## config.mk

```make
export PLATFORM = ihp-sg13g2
export DESIGN_NAME = timer_bar_renderer
export DESIGN_NICKNAME = d
export VERILOG_FILES = /design/src/rtl/timer_bar_renderer.sv
export SDC_FILE = /design/constraint.sdc
export NUM_CORES = 1
export LEC_CHECK = 0
export BUFFER_PORTS_ARGS = -buffer_cell sg13g2_buf_2
export CORE_ASPECT_RATIO = 0.7
export CORE_MARGIN = 30
export CORE_UTILIZATION = 57
export CTS_CLUSTER_DIAMETER = 30
export DETAILED_ROUTE_END_ITERATION = 10
export PLACE_DENSITY = 0.81
export SLEW_MARGIN = 20
export SYNTH_ARGS = -nofsm -noshare
export SYNTH_HDL_FRONTEND = slang
export SYNTH_SLANG_ARGS = --single-unit
```

## constraint.sdc

```tcl
create_clock -name clk -period 2.4 [get_ports clk]
set_clock_uncertainty 0.15 [all_clocks]
set_input_delay 0.24 -clock clk [delete_from_list [all_inputs] [get_ports clk]]
set_output_delay 0.24 -clock clk [all_outputs]
set_load 0.03 [all_outputs]
```

## src/rtl/timer_bar_renderer.sv

```systemverilog
// ---------------------------------------------------------------------------
// timer_bar_renderer
//
// Overlays a horizontal countdown bar on the VGA pixel stream. The game
// timer's elapsed value is sampled once per frame so the bar never tears.
// The bar shrinks as time elapses and changes colour green/yellow/red.
// It flashes white for a number of frames after a time penalty makes it
// jump. It blinks after a timeout and then settles into an empty frame.
//
// Ports
//   clk            pixel clock
//   reset          synchronous, active-high
//   x_pixel        current scan x (10 bit)
//   y_pixel        current scan y (10 bit)
//   display_en     active-video qualifier for the current pixel
//   frame_start    one-cycle pulse on the first cycle of each frame
//   pixel_timer    elapsed game time, 0..BAR_W-1 in normal play
//   start_trigger  game (re)start pulse
//   end_trigger    timeout pulse
//   rgb_in         background pixel, 4:4:4
//   rgb_out        composited pixel, 2 cycles after the inputs
//   bar_hit        pixel lies inside the bar frame, aligned with rgb_out
// ---------------------------------------------------------------------------
module timer_bar_renderer #(
    parameter int unsigned BAR_X0        = 220,
    parameter int unsigned BAR_Y0        = 20,
    parameter int unsigned BAR_W         = 200,
    parameter int unsigned BAR_H         = 16,
    parameter int unsigned FLASH_FRAMES  = 15,
    parameter int unsigned BLINK_FRAMES  = 30,
    parameter int unsigned BLINK_TOGGLES = 6
) (
    input  logic        clk,
    input  logic        reset,
    input  logic [9:0]  x_pixel,
    input  logic [9:0]  y_pixel,
    input  logic        display_en,
    input  logic        frame_start,
    input  logic [9:0]  pixel_timer,
    input  logic        start_trigger,
    input  logic        end_trigger,
    input  logic [11:0] rgb_in,
    output logic [11:0] rgb_out,
    output logic        bar_hit
);

    localparam int unsigned FL_W  = $clog2(FLASH_FRAMES + 1);
    localparam int unsigned FRM_W = (BLINK_FRAMES > 1) ? $clog2(BLINK_FRAMES) : 1;
    localparam int unsigned TOG_W = $clog2(BLINK_TOGGLES + 1);

    // Region bounds; the right and bottom ends are exclusive.
    localparam logic [9:0] X_FIRST = 10'(BAR_X0);
    localparam logic [9:0] X_END   = 10'(BAR_X0 + BAR_W);
    localparam logic [9:0] X_LAST  = 10'(BAR_X0 + BAR_W - 1);
    localparam logic [9:0] Y_FIRST = 10'(BAR_Y0);
    localparam logic [9:0] Y_END   = 10'(BAR_Y0 + BAR_H);
    localparam logic [9:0] Y_LAST  = 10'(BAR_Y0 + BAR_H - 1);
    localparam logic [9:0] W_10    = 10'(BAR_W);

    localparam logic [FL_W-1:0]  FLASH_LOAD = FL_W'(FLASH_FRAMES);
    localparam logic [FRM_W-1:0] FRM_LAST   = FRM_W'(BLINK_FRAMES - 1);
    localparam logic [TOG_W-1:0] TOG_LAST   = TOG_W'(BLINK_TOGGLES - 1);

    localparam logic [11:0] COL_WHITE  = 12'hFFF;
    localparam logic [11:0] COL_EMPTY  = 12'h222;
    localparam logic [11:0] COL_GREEN  = 12'h0F0;
    localparam logic [11:0] COL_YELLOW = 12'hFF0;
    localparam logic [11:0] COL_RED    = 12'hF00;

    typedef enum logic [1:0] {
        ST_RUN   = 2'd0,
        ST_BLINK = 2'd1,
        ST_DONE  = 2'd2
    } state_t;

    // Fill colour from the remaining width; a pending flash overrides it.
    function automatic logic [11:0] fill_colour(input logic [9:0] rem, input logic flash);
        logic [11:0] col;
        if (flash) begin
            col = COL_WHITE;
        end else if (rem > 10'd100) begin
            col = COL_GREEN;
        end else if (rem >= 10'd40) begin
            col = COL_YELLOW;
        end else begin
            col = COL_RED;
        end
        return col;
    endfunction

    // -----------------------------------------------------------------------
    // Control state
    // -----------------------------------------------------------------------
    state_t             state_q, state_d;
    logic [9:0]         t_cur_q, t_prev_q;
    logic               pen_chk_q;
    logic [FL_W-1:0]    flash_q, flash_d;
    logic [FRM_W-1:0]   blink_frm_q, blink_frm_d;
    logic [TOG_W-1:0]   blink_tog_q, blink_tog_d;
    logic               penalty;
    logic               bar_hide;
    logic               fill_allow;

    // Frame-synchronous timer sample. pen_chk_q marks the cycle after a
    // frame_start, when t_cur/t_prev both hold the fresh pair.
    always_ff @(posedge clk) begin
        if (reset) begin
            t_cur_q   <= 10'd0;
            t_prev_q  <= 10'd0;
            pen_chk_q <= 1'b0;
        end else begin
            pen_chk_q <= frame_start;
            if (frame_start) begin
                t_cur_q  <= pixel_timer;
                t_prev_q <= t_cur_q;
            end
        end
    end

    assign penalty = pen_chk_q && (state_q == ST_RUN) && (t_cur_q < t_prev_q);

    // Flash counter: per-frame saturating decrement; the penalty load lands
    // one cycle after that frame's decrement and so wins; a restart clears.
    always_comb begin
        flash_d = flash_q;
        if (frame_start && (flash_q != '0)) begin
            flash_d = flash_q - 1'b1;
        end
        if (penalty) begin
            flash_d = FLASH_LOAD;
        end
        if (start_trigger) begin
            flash_d = '0;
        end
    end

    always_ff @(posedge clk) begin
        if (reset) begin
            flash_q <= '0;
        end else begin
            flash_q <= flash_d;
        end
    end

    // Blink frame / half-period counters.
    always_comb begin
        blink_frm_d = blink_frm_q;
        blink_tog_d = blink_tog_q;
        if (start_trigger || ((state_q == ST_RUN) && end_trigger)) begin
            blink_frm_d = '0;
            blink_tog_d = '0;
        end else if ((state_q == ST_BLINK) && frame_start) begin
            if (blink_frm_q == FRM_LAST) begin
                blink_frm_d = '0;
                blink_tog_d = blink_tog_q + 1'b1;
            end else begin
                blink_frm_d = blink_frm_q + 1'b1;
            end
        end
    end

    always_ff @(posedge clk) begin
        if (reset) begin
            blink_frm_q <= '0;
            blink_tog_q <= '0;
        end else begin
            blink_frm_q <= blink_frm_d;
            blink_tog_q <= blink_tog_d;
        end
    end

    // FSM state register.
    always_ff @(posedge clk) begin
        if (reset) begin
            state_q <= ST_RUN;
        end else begin
            state_q <= state_d;
        end
    end

    // FSM next state; start_trigger overrides everything.
    always_comb begin
        state_d = state_q;
        case (state_q)
            ST_RUN: begin
                if (end_trigger) begin
                    state_d = ST_BLINK;
                end
            end
            ST_BLINK: begin
                if (frame_start && (blink_frm_q == FRM_LAST) && (blink_tog_q == TOG_LAST)) begin
                    state_d = ST_DONE;
                end
            end
            ST_DONE: begin
                state_d = ST_DONE;
            end
            default: begin
                state_d = ST_RUN;
            end
        endcase
        if (start_trigger) begin
            state_d = ST_RUN;
        end
    end

    // FSM outputs: hide the whole bar on odd blink half-periods, and drop
    // the fill once the blink sequence has finished.
    always_comb begin
        bar_hide   = 1'b0;
        fill_allow = 1'b1;
        case (state_q)
            ST_BLINK: bar_hide   = blink_tog_q[0];
            ST_DONE:  fill_allow = 1'b0;
            default:  ;
        endcase
    end

    // -----------------------------------------------------------------------
    // Stage 1: region, border and fill compares
    // -----------------------------------------------------------------------
    logic [9:0]  rem;
    logic [9:0]  fill_lim;
    logic        in_region;
    logic        on_border;
    logic        in_fill;

    always_comb begin
        rem       = (t_cur_q >= W_10) ? 10'd0 : (W_10 - t_cur_q);
        fill_lim  = X_FIRST + rem;
        in_region = (x_pixel >= X_FIRST) && (x_pixel < X_END) &&
                    (y_pixel >= Y_FIRST) && (y_pixel < Y_END);
        on_border = in_region &&
                    ((x_pixel == X_FIRST) || (x_pixel == X_LAST) ||
                     (y_pixel == Y_FIRST) || (y_pixel == Y_LAST));
        in_fill   = in_region && !on_border && fill_allow && (x_pixel < fill_lim);
    end

    logic        hit_p1_q;
    logic        border_p1_q;
    logic        fill_p1_q;
    logic        hide_p1_q;
    logic [11:0] fill_rgb_p1_q;
    logic [11:0] rgb_p1_q;
    logic        vld_p1_q;

    always_ff @(posedge clk) begin
        if (reset) begin
            hit_p1_q      <= 1'b0;
            border_p1_q   <= 1'b0;
            fill_p1_q     <= 1'b0;
            hide_p1_q     <= 1'b0;
            fill_rgb_p1_q <= 12'h000;
            rgb_p1_q      <= 12'h000;
            vld_p1_q      <= 1'b0;
        end else begin
            hit_p1_q      <= in_region;
            border_p1_q   <= on_border;
            fill_p1_q     <= in_fill;
            hide_p1_q     <= bar_hide;
            fill_rgb_p1_q <= fill_colour(rem, flash_q != '0);
            rgb_p1_q      <= rgb_in;
            vld_p1_q      <= display_en;
        end
    end

    // -----------------------------------------------------------------------
    // Stage 2: colour mux
    // -----------------------------------------------------------------------
    logic [11:0] pix_d;

    always_comb begin
        if (!vld_p1_q) begin
            pix_d = 12'h000;
        end else if (!hit_p1_q || hide_p1_q) begin
            pix_d = rgb_p1_q;
        end else if (border_p1_q) begin
            pix_d = COL_WHITE;
        end else if (fill_p1_q) begin
            pix_d = fill_rgb_p1_q;
        end else begin
            pix_d = COL_EMPTY;
        end
    end

    logic [11:0] rgb_p2_q;
    logic        hit_p2_q;

    always_ff @(posedge clk) begin
        if (reset) begin
            rgb_p2_q <= 12'h000;
            hit_p2_q <= 1'b0;
        end else begin
            rgb_p2_q <= pix_d;
            hit_p2_q <= hit_p1_q;
        end
    end

    assign rgb_out = rgb_p2_q;
    assign bar_hit = hit_p2_q;

endmodule

```

==> reports/qor.txt, run 1 <==
Number of primary I/O pins -> 61
TritonCTS clock tree -> built
Required time at the endpoint of the critical path -> 2470 ps
HPWL after detailed placement -> 10.0 mm
Hold crit path type -> input port to register
Total clock sinks -> 68
Number of nets with antenna violations after routing -> 0
Distinct cell type count after synthesis -> 29
Final Total Pwr -> 2670 µW
Sum of negative setup slack -> 0 ps
Y dimension of the die -> 151 µm
Minimum setup slack after placement -> 573 ps
Total inserted antenna cells -> 0
Vias/cell -> 5.62
Max-cap viol count -> 0
Depth of the CTS H-tree -> 4
Biggest fanout along the worst timing path -> 8
Global-route wire length before repair -> 22.1 mm
Post-synthesis cell area -> 6790 µm²
Initial antenna violation count -> 0
Aggregate global routing overflow -> 0
Die Wd -> 190 µm
Largest net degree at the start of global routing -> 17
Wire length on Metal3 -> 6.10 mm
Max-fanout violation count -> 1
Minimum setup slack in the final design -> 503 ps
CTS Root Cell -> buf_4
Pwr per Cell Area -> 309 nW/µm²
Category of the worst setup path capture point -> register
Number of global-route vias before repair -> 3500
Commonest non-fill, non-tap cells in the layout -> dfrbpq_1 (68), tiehi (68), buf_2 (60)
Share of the clock period used by the worst path -> 0.790
Rows -> 24
Largest stage delay on the critical path -> 210 ps
Floorplan die area -> 28800 µm²
Area growth from synthesis to layout -> 27.3%
Weighted congestion reported at the end of routability-driven placement -> 0.526
Floorplan Core Area -> 11800 µm²
Routed via count -> 3525
Unrepaired setup endpoints after global routing -> no
Global routing usage summed across all routing layers -> 0.0650
Leak pwr -> 0.245 µW
Post-synthesis sequential element count -> 68
Violations in the final reports -> max-fanout violations
Highest ir drop seen on vdd -> 3.31 mV
First-pass DRT Iterations -> 4
Slew headroom -> 0.910
Fill cell instance count of the final layout -> 543
Post-CTS setup buffer count -> 0
Number of nets in the finished design -> 665
Type of the worst setup path -> register to register
Footprint of the flip-flops and latches -> 3330 µm²
Footprint of the multi-input gates -> 3070 µm²
Avg Cell Area, Syn -> 15.2 µm²
Final Hold Vio Count -> 0
Count of yosys warnings during synthesis -> 1
Number of port buffers -> 60
CTS Buffer Depth -> 2
Metal2 routed wirelength after detailed routing -> 7.19 mm
Final number of setup-violating endpoints -> 0
CTS clock-pin slew for the worst setup and hold paths -> 30 ps
Kind of start point of the critical path -> register
Share of layout cells above drive strength 1 -> 0.126
Clock buffers created by TritonCTS -> 17
Peak Freq -> 0.527 GHz
Fin crit period -> 1900 ps
Placed cell area -> 7750 µm²
Number of design rule violations left after detail routing -> 0
Number of tapcells -> 0
Number of instances in the synthesized netlist -> 448
Metal4 routed WL -> 450 µm
Seq/Total Area, Yosys -> 0.491
DR iter-0 viols -> 246
Final max-slew violation count -> 0
Cell Chain, Critical Path -> buf_1 -> buf_1 -> nor2_1 -> o21ai_1 -> nand4_1 -> a22oi_1 -> nand4_1 -> and3_1 -> a221oi_1 -> a21o_1 -> a21oi_2
Total length of routed wires -> 13.8 mm
Final cell utilization of the core -> 0.732
Post-route cell area -> 8640 µm²
Clk Latency, worst-skew pair -> 330 ps
Critical path arrival -> 1960 ps
Worst-margin pin slew -> 226 ps
Status -> finished, violations left
Initial Util -> 0.575
Crit-path slowest cell -> nand4_1
Detailed-route wire length per cell -> 22.0 µm
Post-CTS sizing -> 0
==> Yosys cell counts <==
master / n / area share
buf_1: 24 / 0.026
inv_1: 22 / 0.018
or4_1: 1 / 0.0021
nand4_1: 13 / 0.021
or3_1: 3 / 0.0056
a21o_1: 12 / 0.022
and4_1: 3 / 0.0064
nor2b_1: 24 / 0.032
buf_16: 1 / 0.0067
or2_1: 8 / 0.011
xnor2_1: 3 / 0.0064
nor2_1: 32 / 0.034
a22oi_1: 4 / 0.0064
and3_1: 1 / 0.0019
buf_2: 5 / 0.0067
o21ai_1: 30 / 0.040
nor4_1: 7 / 0.011
dfrbpq_1: 68 / 0.49
a21oi_1: 50 / 0.067
nand2b_1: 37 / 0.049
tiehi: 1 / 0.0011
a221oi_1: 7 / 0.015
a21oi_2: 2 / 0.0043
nand3_1: 16 / 0.021
xor2_1: 3 / 0.0064
nand3b_1: 8 / 0.015
nand2_1: 41 / 0.044
and2_1: 11 / 0.015
nor3_1: 11 / 0.015
==> worst max-delay path, delay by kind of cell, from the launching register on <==
family	cells	cell delay (ps)
compound gates	5	580
simple gates	4	540
buf+inv	2	320
flops	1	180
==> sequential cells by signal, indices dropped and copies added (netlist names), 3 cells and up <==
name,count
t_prev_q,10
rgb_out,12
blink_tog_q,3
t_cur_q,10
flash_q,4
fill_rgb_p1_q,3
rgb_p1_q,12
blink_frm_q,5
==> final cells by class <==
| cell class | count | area share |
|---|---|---|
| Multi-Input combinational cell | 327 | 0.355 |
| Clock inverter | 12 | 0.00756 |
| Sequential cell | 68 | 0.385 |
| Inverter | 22 | 0.0139 |
| Timing Repair Buffer | 113 | 0.136 |
| Clock buffer | 17 | 0.0453 |
| Tie cell | 68 | 0.0571 |
==> metal layers <==
metal,vias up,share of wire,track usage
Metal5,-,0.0015,0
Metal4,2,0.033,0.00196
Metal3,79,0.44,0.103
Metal2,1588,0.52,0.161
Metal1,1856,-,-
==> power by group <==
part | switching, µW | internal [µW] | total [µW]
Sequential | 14.4 | 1570 | 1590
Combinational | 126 | 108 | 234
Clock | 333 | 517 | 849
==> final timing paths <==
kind	cells after the start	slack, ps	start	to
worst min register to register	2	130	rgb_p1_q[10]	rgb_out[10]
worst min-delay path	3	40	x_pixel[8]	fill_p1_q
worst max register to register	11	500	t_cur_q[1]	fill_p1_q
worst max-delay path	11	500	t_cur_q[1]	fill_p1_q
==> kinds of logic (layout without fill, tap and decap cells) <==
kind of cell    Yosys count  after routing  share of synthesized area
flops                    68             68                      0.491
buf+inv                  52            164                     0.0566
compound gates          105            105                      0.155
xor+xnor                  6              6                     0.0128
simple gates            216            216                      0.284
other cells               1             68                    0.00107
==> timing repair <==
item / 4_1_cts / 5_1_grt
hold buffers: 27 / 0
endpoints found under the hold margin: 25 / 0
endpoints found under the setup margin: 0 / 0
==> through the flow <==
step,hold slack (ps),cells
4_1_cts,33.2,627
2_1_floorplan,107,515
5_1_grt,29.8,627
3_3_place_gp,115,571
3_5_place_dp,118,571
6_report,43.6,627
(Power assumes the default switching activity.)
==> inputs of run 2 (changes only) <==
Settings changed: ABC_AREA set to 1, CORE_UTILIZATION 57 to 51, PLACE_DENSITY 0.81 to 0.78.
Clock period 2.4 ns to 1.6 ns, I/O delays scaled along.
==> reports/qor.txt, run 2 <==
Status -> finished, violations left (unchanged)
Violations in the final reports -> negative hold slack, max-fanout violations (was max-fanout violations)
Largest stage delay on the critical path -> 210 ps (about the same)
Global routing usage summed across all routing layers -> 0.0605 (was 0.0650)
Post-synthesis sequential element count -> 68 (unchanged)
CTS Buffer Depth -> 2 (unchanged)
Total inserted antenna cells -> 0 (unchanged)
Minimum setup slack in the final design -> 39.6 ps (was 503 ps)
Clock buffers created by TritonCTS -> 17 (unchanged)
Max-cap viol count -> 0 (unchanged)
Peak Freq -> 0.641 GHz (was 0.527 GHz)
Pwr per Cell Area -> 488 nW/µm² (was 309 nW/µm²)
Floorplan die area -> 29400 µm² (was 28800 µm²)
Footprint of the flip-flops and latches -> 3340 µm² (was 3330 µm²)
Number of design rule violations left after detail routing -> 0 (unchanged)
Cell type with the highest aggregate area in the netlist -> dfrbpq_1 (unchanged)
Routed via count -> 3323 (was 3525)
Share of layout cells above drive strength 1 -> 0.190 (was 0.126)
Floorplan Core Area -> 12000 µm² (was 11800 µm²)
Final Total Pwr -> 4120 µW (was 2670 µW)
Biggest fanout along the worst timing path -> 8 (unchanged)
Highest ir drop seen on vdd -> 6.68 mV (was 3.31 mV)
Area share of the largest cell type after synthesis -> 0.533 (was 0.491)
Cell Chain, Critical Path -> nor2_2 -> nand2_2 -> a21oi_2 -> nand3_1 -> nand2_2 -> nand2_2 -> nand2_2 -> nand2_1 -> a21oi_1 -> nand2_2 -> nand2_2 -> a21oi_2 (was buf_1 -> buf_1 -> nor2_1 -> o21ai_1 -> nand4_1 -> a22oi_1 -> nand4_1 -> and3_1 -> a221oi_1 -> a21o_1 -> a21oi_2)
TritonCTS clock tree -> built (unchanged)
Library cell with the highest instance count after synthesis -> dfrbpq_1 (unchanged)
Footprint of the multi-input gates -> 2600 µm² (was 3070 µm²)
Depth of the CTS H-tree -> 4 (unchanged)
Global-route wire length before repair -> 20.3 mm (was 22.1 mm)
Number of primary I/O pins -> 61 (unchanged)
Max-fanout violation count -> 1 (unchanged)
Type of the worst setup path -> register to register (unchanged)
Category of the worst setup path capture point -> register (unchanged)
Avg Cell Area, Syn -> 14.9 µm² (was 15.2 µm²)
HPWL after detailed placement -> 9.75 mm (was 10.0 mm)
Total clock sinks -> 68 (unchanged)
Number of tapcells -> 0 (unchanged)
Critical path arrival -> 1620 ps (was 1960 ps)
Y dimension of the die -> 153 µm (was 151 µm)
First-pass DRT Iterations -> 4 (unchanged)
Number of port buffers -> 60 (unchanged)
Most frequent CP cell -> nand2_2
Post-synthesis cell area -> 6250 µm² (was 6790 µm²)
Total length of routed wires -> 13.4 mm (was 13.8 mm)
Clk Latency, worst-skew pair -> 330 ps (about the same)
Worst hold slack -> -7.32 ps (was 43.6 ps)
Initial antenna violation count -> 0 (unchanged)
Top area cells in the synthesized netlist -> dfrbpq_1 (53%), a21oi_1 (8.0%), nand2_1 (6.8%) (was dfrbpq_1 (49%), a21oi_1 (6.7%), nand2b_1 (4.9%))
Number of instances in the synthesized netlist -> 421 (was 448)
Number of nets in the finished design -> 663 (was 665)
Kind of start point of the critical path -> register (unchanged)
Worst-margin pin slew -> 218 ps (was 226 ps)
Commonest non-fill, non-tap cells in the layout -> tiehi (68), inv_1 (63), dfrbpq_1 (63) (was dfrbpq_1 (68), tiehi (68), buf_2 (60))
Final Hold Vio Count -> 1 (was 0)
Aggregate global routing overflow -> 0 (unchanged)
Weighted congestion reported at the end of routability-driven placement -> 0.548 (was 0.526)
Fin crit period -> 1560 ps (was 1900 ps)
Final max-slew violation count -> 0 (unchanged)
Initial Util -> 0.522 (was 0.575)
CTS Root Cell -> buf_4 (unchanged)
Final number of setup-violating endpoints -> 0 (unchanged)
Fill cell instance count of the final layout -> 579 (was 543)
Detailed-route wire length per cell -> 21.4 µm (was 22.0 µm)
Number of nets with antenna violations after routing -> 0 (unchanged)
Crit-path slowest cell -> dfrbpq_2 (was nand4_1)
Rows -> 24 (unchanged)
Sum of negative setup slack -> 0 ps (unchanged)
Number of global-route vias before repair -> 3259 (was 3500)
Largest net degree at the start of global routing -> 17 (unchanged)
DR iter-0 viols -> 217 (was 246)
Area growth from synthesis to layout -> 35.2% (was 27.3%)
Share of the clock period used by the worst path -> 0.975 (was 0.790)
Hold crit path type -> input port to register (unchanged)
CTS clock-pin slew for the worst setup and hold paths -> 30 ps (about the same)
Die Wd -> 192 µm (was 190 µm)
Slew headroom -> 0.913 (was 0.910)
Count of yosys warnings during synthesis -> 1 (unchanged)
Gate family responsible for the most delay along the worst path -> simple AND/OR/NAND/NOR gates (was compound AO/OA/AOI/OAI gates)
Minimum setup slack after placement -> 76.6 ps (was 573 ps)
Vias/cell -> 5.32 (was 5.62)
Most common cell after layout, fill and taps aside -> tiehi
Leak pwr -> 0.272 µW (was 0.245 µW)
Required time at the endpoint of the critical path -> 1660 ps (was 2470 ps)
Buffers & Inverters on Critical Path -> 0 (was 2)
Seq/Total Area, Yosys -> 0.533 (was 0.491)
Most instantiated cells after synthesis -> dfrbpq_1 (68), nand2_1 (59), a21oi_1 (55), inv_1 (51), nor2_1 (44) (was dfrbpq_1 (68), a21oi_1 (50), nand2_1 (41), nand2b_1 (37), nor2_1 (32))
Distinct cell type count after synthesis -> 28 (was 29)
Top_reg_cell synth -> dfrbpq_1 (unchanged)
## run 2: cell count changes in the layout (fill, tap and decap cells not counted), sizes merged, moves of 10 or more
cell and change:
nor2 +14, nand2b -34, nand2 +30, and2 -10, a21o -10, inv +32
## run 2: cells by family after synthesis
family | Yosys count | synth area share
other cells | 1 | 0.00116
compound gates | 102 | 0.153
xor+xnor | 3 | 0.00696
simple gates | 183 | 0.246
flops | 68 | 0.533
buf+inv | 64 | 0.0598
## run 2: metrics by stage
| step | area [µm²] | utilization | std cells | hold WS, ps |
|---|---|---|---|---|
| 6_report | 8460 | 0.706 | 625 | -7.32 |
| 5_1_grt | 8460 | 0.706 | 625 | -7.45 |
| 4_1_cts | 8310 | 0.694 | 614 | 18.9 |
| 3_5_place_dp | 7310 | 0.610 | 552 | 115 |
| 3_3_place_gp | 7310 | 0.610 | 552 | 114 |
| 2_1_floorplan | 6740 | - | 488 | 73.5 |
## run 2: final timing paths
path / start / to / slack [ps] / cells past startpoint
min: y_pixel[7] / hit_p1_q / -7 / 5
max: t_cur_q[5] / fill_p1_q / 40 / 12
min reg2reg: hit_p1_q / bar_hit / 120 / 2
max reg2reg: t_cur_q[5] / fill_p1_q / 40 / 12
## run 2: layout make-up
| type | instances | share of cell area |
|---|---|---|
| Sequential cell | 68 | 0.395 |
| Multi-Input combinational cell | 288 | 0.307 |
| Timing Repair Buffer | 118 | 0.150 |
| Tie cell | 68 | 0.0584 |
| Clock buffer | 17 | 0.0464 |
| Inverter | 54 | 0.0354 |
| Clock inverter | 12 | 0.00773 |
## run 2: timing repair
action                                 4_1_cts  5_1_grt
setup endpoints to repair                    0        4
setup buffers                                0       11
hold buffers                                33        1
gates resized for setup                      0       21
endpoints found under the hold margin       41        1
## run 2: tightest hold or removal path, stage by stage
cell and delay, ps:
buf_2 50, or4_1 70, a21oi_1 40, nand4_1 60, nor2_1 40
## run 2: per-layer routing
layer   vias up  part of all wire  routed length (µm)  track usage
Metal1     1776                 -                   -            -
Metal5        -            0.0018                  24            0
Metal3       94              0.44                5900       0.0989
Metal4        2             0.035                 470            0
Metal2     1451              0.52                6960        0.148
## run 2: power breakdown
part	internal [µW]	switching, µW	total, µW
combinational	195	259	454
clock	774	486	1260
sequential	2380	28.1	2410
==> inputs of run 3 (changes only) <==
Settings changed: CORE_UTILIZATION 51 to 49, PLACE_DENSITY 0.78 to 0.75.
==> reports/qor.txt, run 3 (synthesis results as in run 2) <==
Share of the clock period used by the worst path -> 0.952 (was 0.975)
Crit-path slowest cell -> dfrbpq_1 (was dfrbpq_2)
Largest net degree at the start of global routing -> 17 (unchanged)
Share of layout cells above drive strength 1 -> 0.173 (was 0.190)
Highest metal layer with signal wires -> Metal4 (was Metal5)
Floorplan die area -> 30100 µm² (was 29400 µm²)
Post-route cell area -> 8430 µm² (was 8460 µm²)
Number of port buffers -> 60 (unchanged)
Slew headroom -> 0.911 (was 0.913)
Minimum setup slack in the final design -> 77.1 ps (was 39.6 ps)
Category of the worst setup path capture point -> register (unchanged)
Global-route wire length before repair -> 20.2 mm (was 20.3 mm)
Leak pwr -> 0.287 µW (was 0.272 µW)
Metal4 routed WL -> 310 µm (was 470 µm)
Cell Chain, Critical Path -> nor2_1 -> inv_1 -> a21oi_2 -> nand2_1 -> nand2_2 -> nand3_1 -> nand3_1 -> buf_1 -> nand2b_1 -> nand2_1 -> a21oi_2 (was nor2_2 -> nand2_2 -> a21oi_2 -> nand3_1 -> nand2_2 -> nand2_2 -> nand2_2 -> nand2_1 -> a21oi_1 -> nand2_2 -> nand2_2 -> a21oi_2)
Clock buffers created by TritonCTS -> 17 (unchanged)
Wire length on Metal3 -> 5.95 mm (was 5.90 mm)
Hold crit path type -> input port to register (unchanged)
HPWL after detailed placement -> 9.53 mm (was 9.75 mm)
Kind of start point of the critical path -> register (unchanged)
Routed via count -> 3236 (was 3323)
Total length of routed wires -> 13.1 mm (was 13.4 mm)
Metal2 routed wirelength after detailed routing -> 6.89 mm (was 6.96 mm)
Reg-to-Reg Start -> t_cur_q[9] (was t_cur_q[5])
Detailed-route wire length per cell -> 21.0 µm (was 21.4 µm)
DR iter-0 viols -> 148 (was 217)
Fill cell instance count of the final layout -> 591 (was 579)
Required time at the endpoint of the critical path -> 1660 ps (about the same)
Aggregate global routing overflow -> 0 (unchanged)
Max-fanout violation count -> 1 (unchanged)
Worst hold slack -> -4.26 ps (was -7.32 ps)
Rows -> 24 (unchanged)
HP Start -> y_pixel[4] (was y_pixel[7])
Fin crit period -> 1520 ps (was 1560 ps)
Clk Latency, worst-skew pair -> 330 ps (about the same)
Number of tapcells -> 0 (unchanged)
Type of the worst setup path -> register to register (unchanged)
Y dimension of the die -> 155 µm (was 153 µm)
Total inserted antenna cells -> 0 (unchanged)
Peak Freq -> 0.657 GHz (was 0.641 GHz)
Initial antenna violation count -> 0 (unchanged)
Number of global-route vias before repair -> 3270 (was 3259)
Most common cell after layout, fill and taps aside -> tiehi (unchanged)
Critical path arrival -> 1580 ps (was 1620 ps)
End of the worst hold path -> hit_p1_q (unchanged)
Global routing usage summed across all routing layers -> 0.0579 (was 0.0605)
Number of design rule violations left after detail routing -> 0 (unchanged)
First-pass DRT Iterations -> 4 (unchanged)
Buffers & Inverters on Critical Path -> 2 (was 0)
Biggest fanout along the worst timing path -> 7 (was 8)
Initial Util -> 0.513 (was 0.522)
Reg-to-Reg End -> fill_p1_q (unchanged)
Die Wd -> 195 µm (was 192 µm)
Minimum setup slack after placement -> 71.0 ps (was 76.6 ps)
CTS Root Cell -> buf_4 (unchanged)
Footprint of the multi-input gates -> 2570 µm² (was 2600 µm²)
Cell count of the worst reg-to-reg path -> 11 (was 12)
Placed cell area -> 7320 µm² (was 7310 µm²)
CTS Buffer Depth -> 2 (unchanged)
Number of nets in the finished design -> 664 (was 663)
TritonCTS clock tree -> built (unchanged)
Final max-slew violation count -> 0 (unchanged)
Vias/cell -> 5.17 (was 5.32)
Depth of the CTS H-tree -> 4 (unchanged)
Max-cap viol count -> 0 (unchanged)
Floorplan Core Area -> 12200 µm² (was 12000 µm²)
Final number of setup-violating endpoints -> 0 (unchanged)
Area growth from synthesis to layout -> 34.8% (was 35.2%)
Status -> finished, violations left (unchanged)
Pwr per Cell Area -> 489 nW/µm² (was 488 nW/µm²)
Weighted congestion reported at the end of routability-driven placement -> 0.544 (was 0.548)
Hold Crit Depth -> 4 (was 5)
Violations in the final reports -> negative hold slack, max-fanout violations (unchanged)
Gate family responsible for the most delay along the worst path -> simple AND/OR/NAND/NOR gates (unchanged)
Reg2Reg Setup Slack -> 80 ps (was 40 ps)
Worst-margin pin slew -> 223 ps (was 218 ps)
Number of nets with antenna violations after routing -> 0 (unchanged)
Sum of negative setup slack -> 0 ps (unchanged)
Number of primary I/O pins -> 61 (unchanged)
Highest ir drop seen on vdd -> 4.18 mV (was 6.68 mV)
Largest stage delay on the critical path -> 190 ps (was 210 ps)
Footprint of the flip-flops and latches -> 3330 µm² (was 3340 µm²)
Commonest non-fill, non-tap cells in the layout -> tiehi (68), dfrbpq_1 (67), inv_1 (62) (was tiehi (68), inv_1 (63), dfrbpq_1 (63))
Final Hold Vio Count -> 1 (unchanged)
CTS clock-pin slew for the worst setup and hold paths -> 30 ps (about the same)
Total clock sinks -> 68 (unchanged)
[run 3: where the power goes]
group | internal (µW) | switching (µW)
Sequential | 2380 | 28.9
Clock | 775 | 495
Combinational | 192 | 250
[run 3: per-layer routing]
metal | GRT usage | up-vias
Metal2 | 0.141 | 1411
Metal4 | 0 | 0
Metal5 | 0 | -
Metal1 | - | 1770
Metal3 | 0.0963 | 55
[run 3: timing repair]
item                                   4_1_cts  5_1_grt
hold buffers                                34        1
endpoints found under the hold margin       47        1
resized for setup                            0       11
setup endpoints to repair                    0        3
setup buffers                                0       11
[run 3: worst max path at each step]
stage | start | slack, ps | depth (start not counted) | end
after detailed placement | t_cur_q[1] | 70 | 13 | fill_p1_q
after global routing | t_cur_q[8] | -50 | 11 | fill_p1_q
after floorplan | t_cur_q[4] | 250 | 13 | fill_p1_q
after global placement | t_cur_q[1] | 120 | 15 | fill_p1_q
after CTS | reset | 6 | 7 | state_q[1]
final | t_cur_q[9] | 80 | 11 | fill_p1_q
[run 3: through the flow]
step	cells	power [µW]	hold slack, ps	utilization
6_report	626	4120	-4.26	0.691
5_1_grt	626	4260	3.38	0.691
3_3_place_gp	553	2780	120	0.600
2_1_floorplan	488	2670	73.5	-
4_1_cts	616	4100	5.65	0.683
3_5_place_dp	553	2790	130	0.600
[run 3: worst min-delay path, cell delays in order]
cell and delay [ps]:
buf_2 70, a21o_1 110, nand4_1 60, nor2_1 40
[run 3: area by class of cell]
cell class / instances / share of cell area
tie: 68 / 0.0585
timing repair buffer: 119 / 0.151
inverter: 54 / 0.0362
sequential: 68 / 0.395
multi-input combinational: 288 / 0.305
clock buffer: 17 / 0.0465
clock inverter: 12 / 0.00775
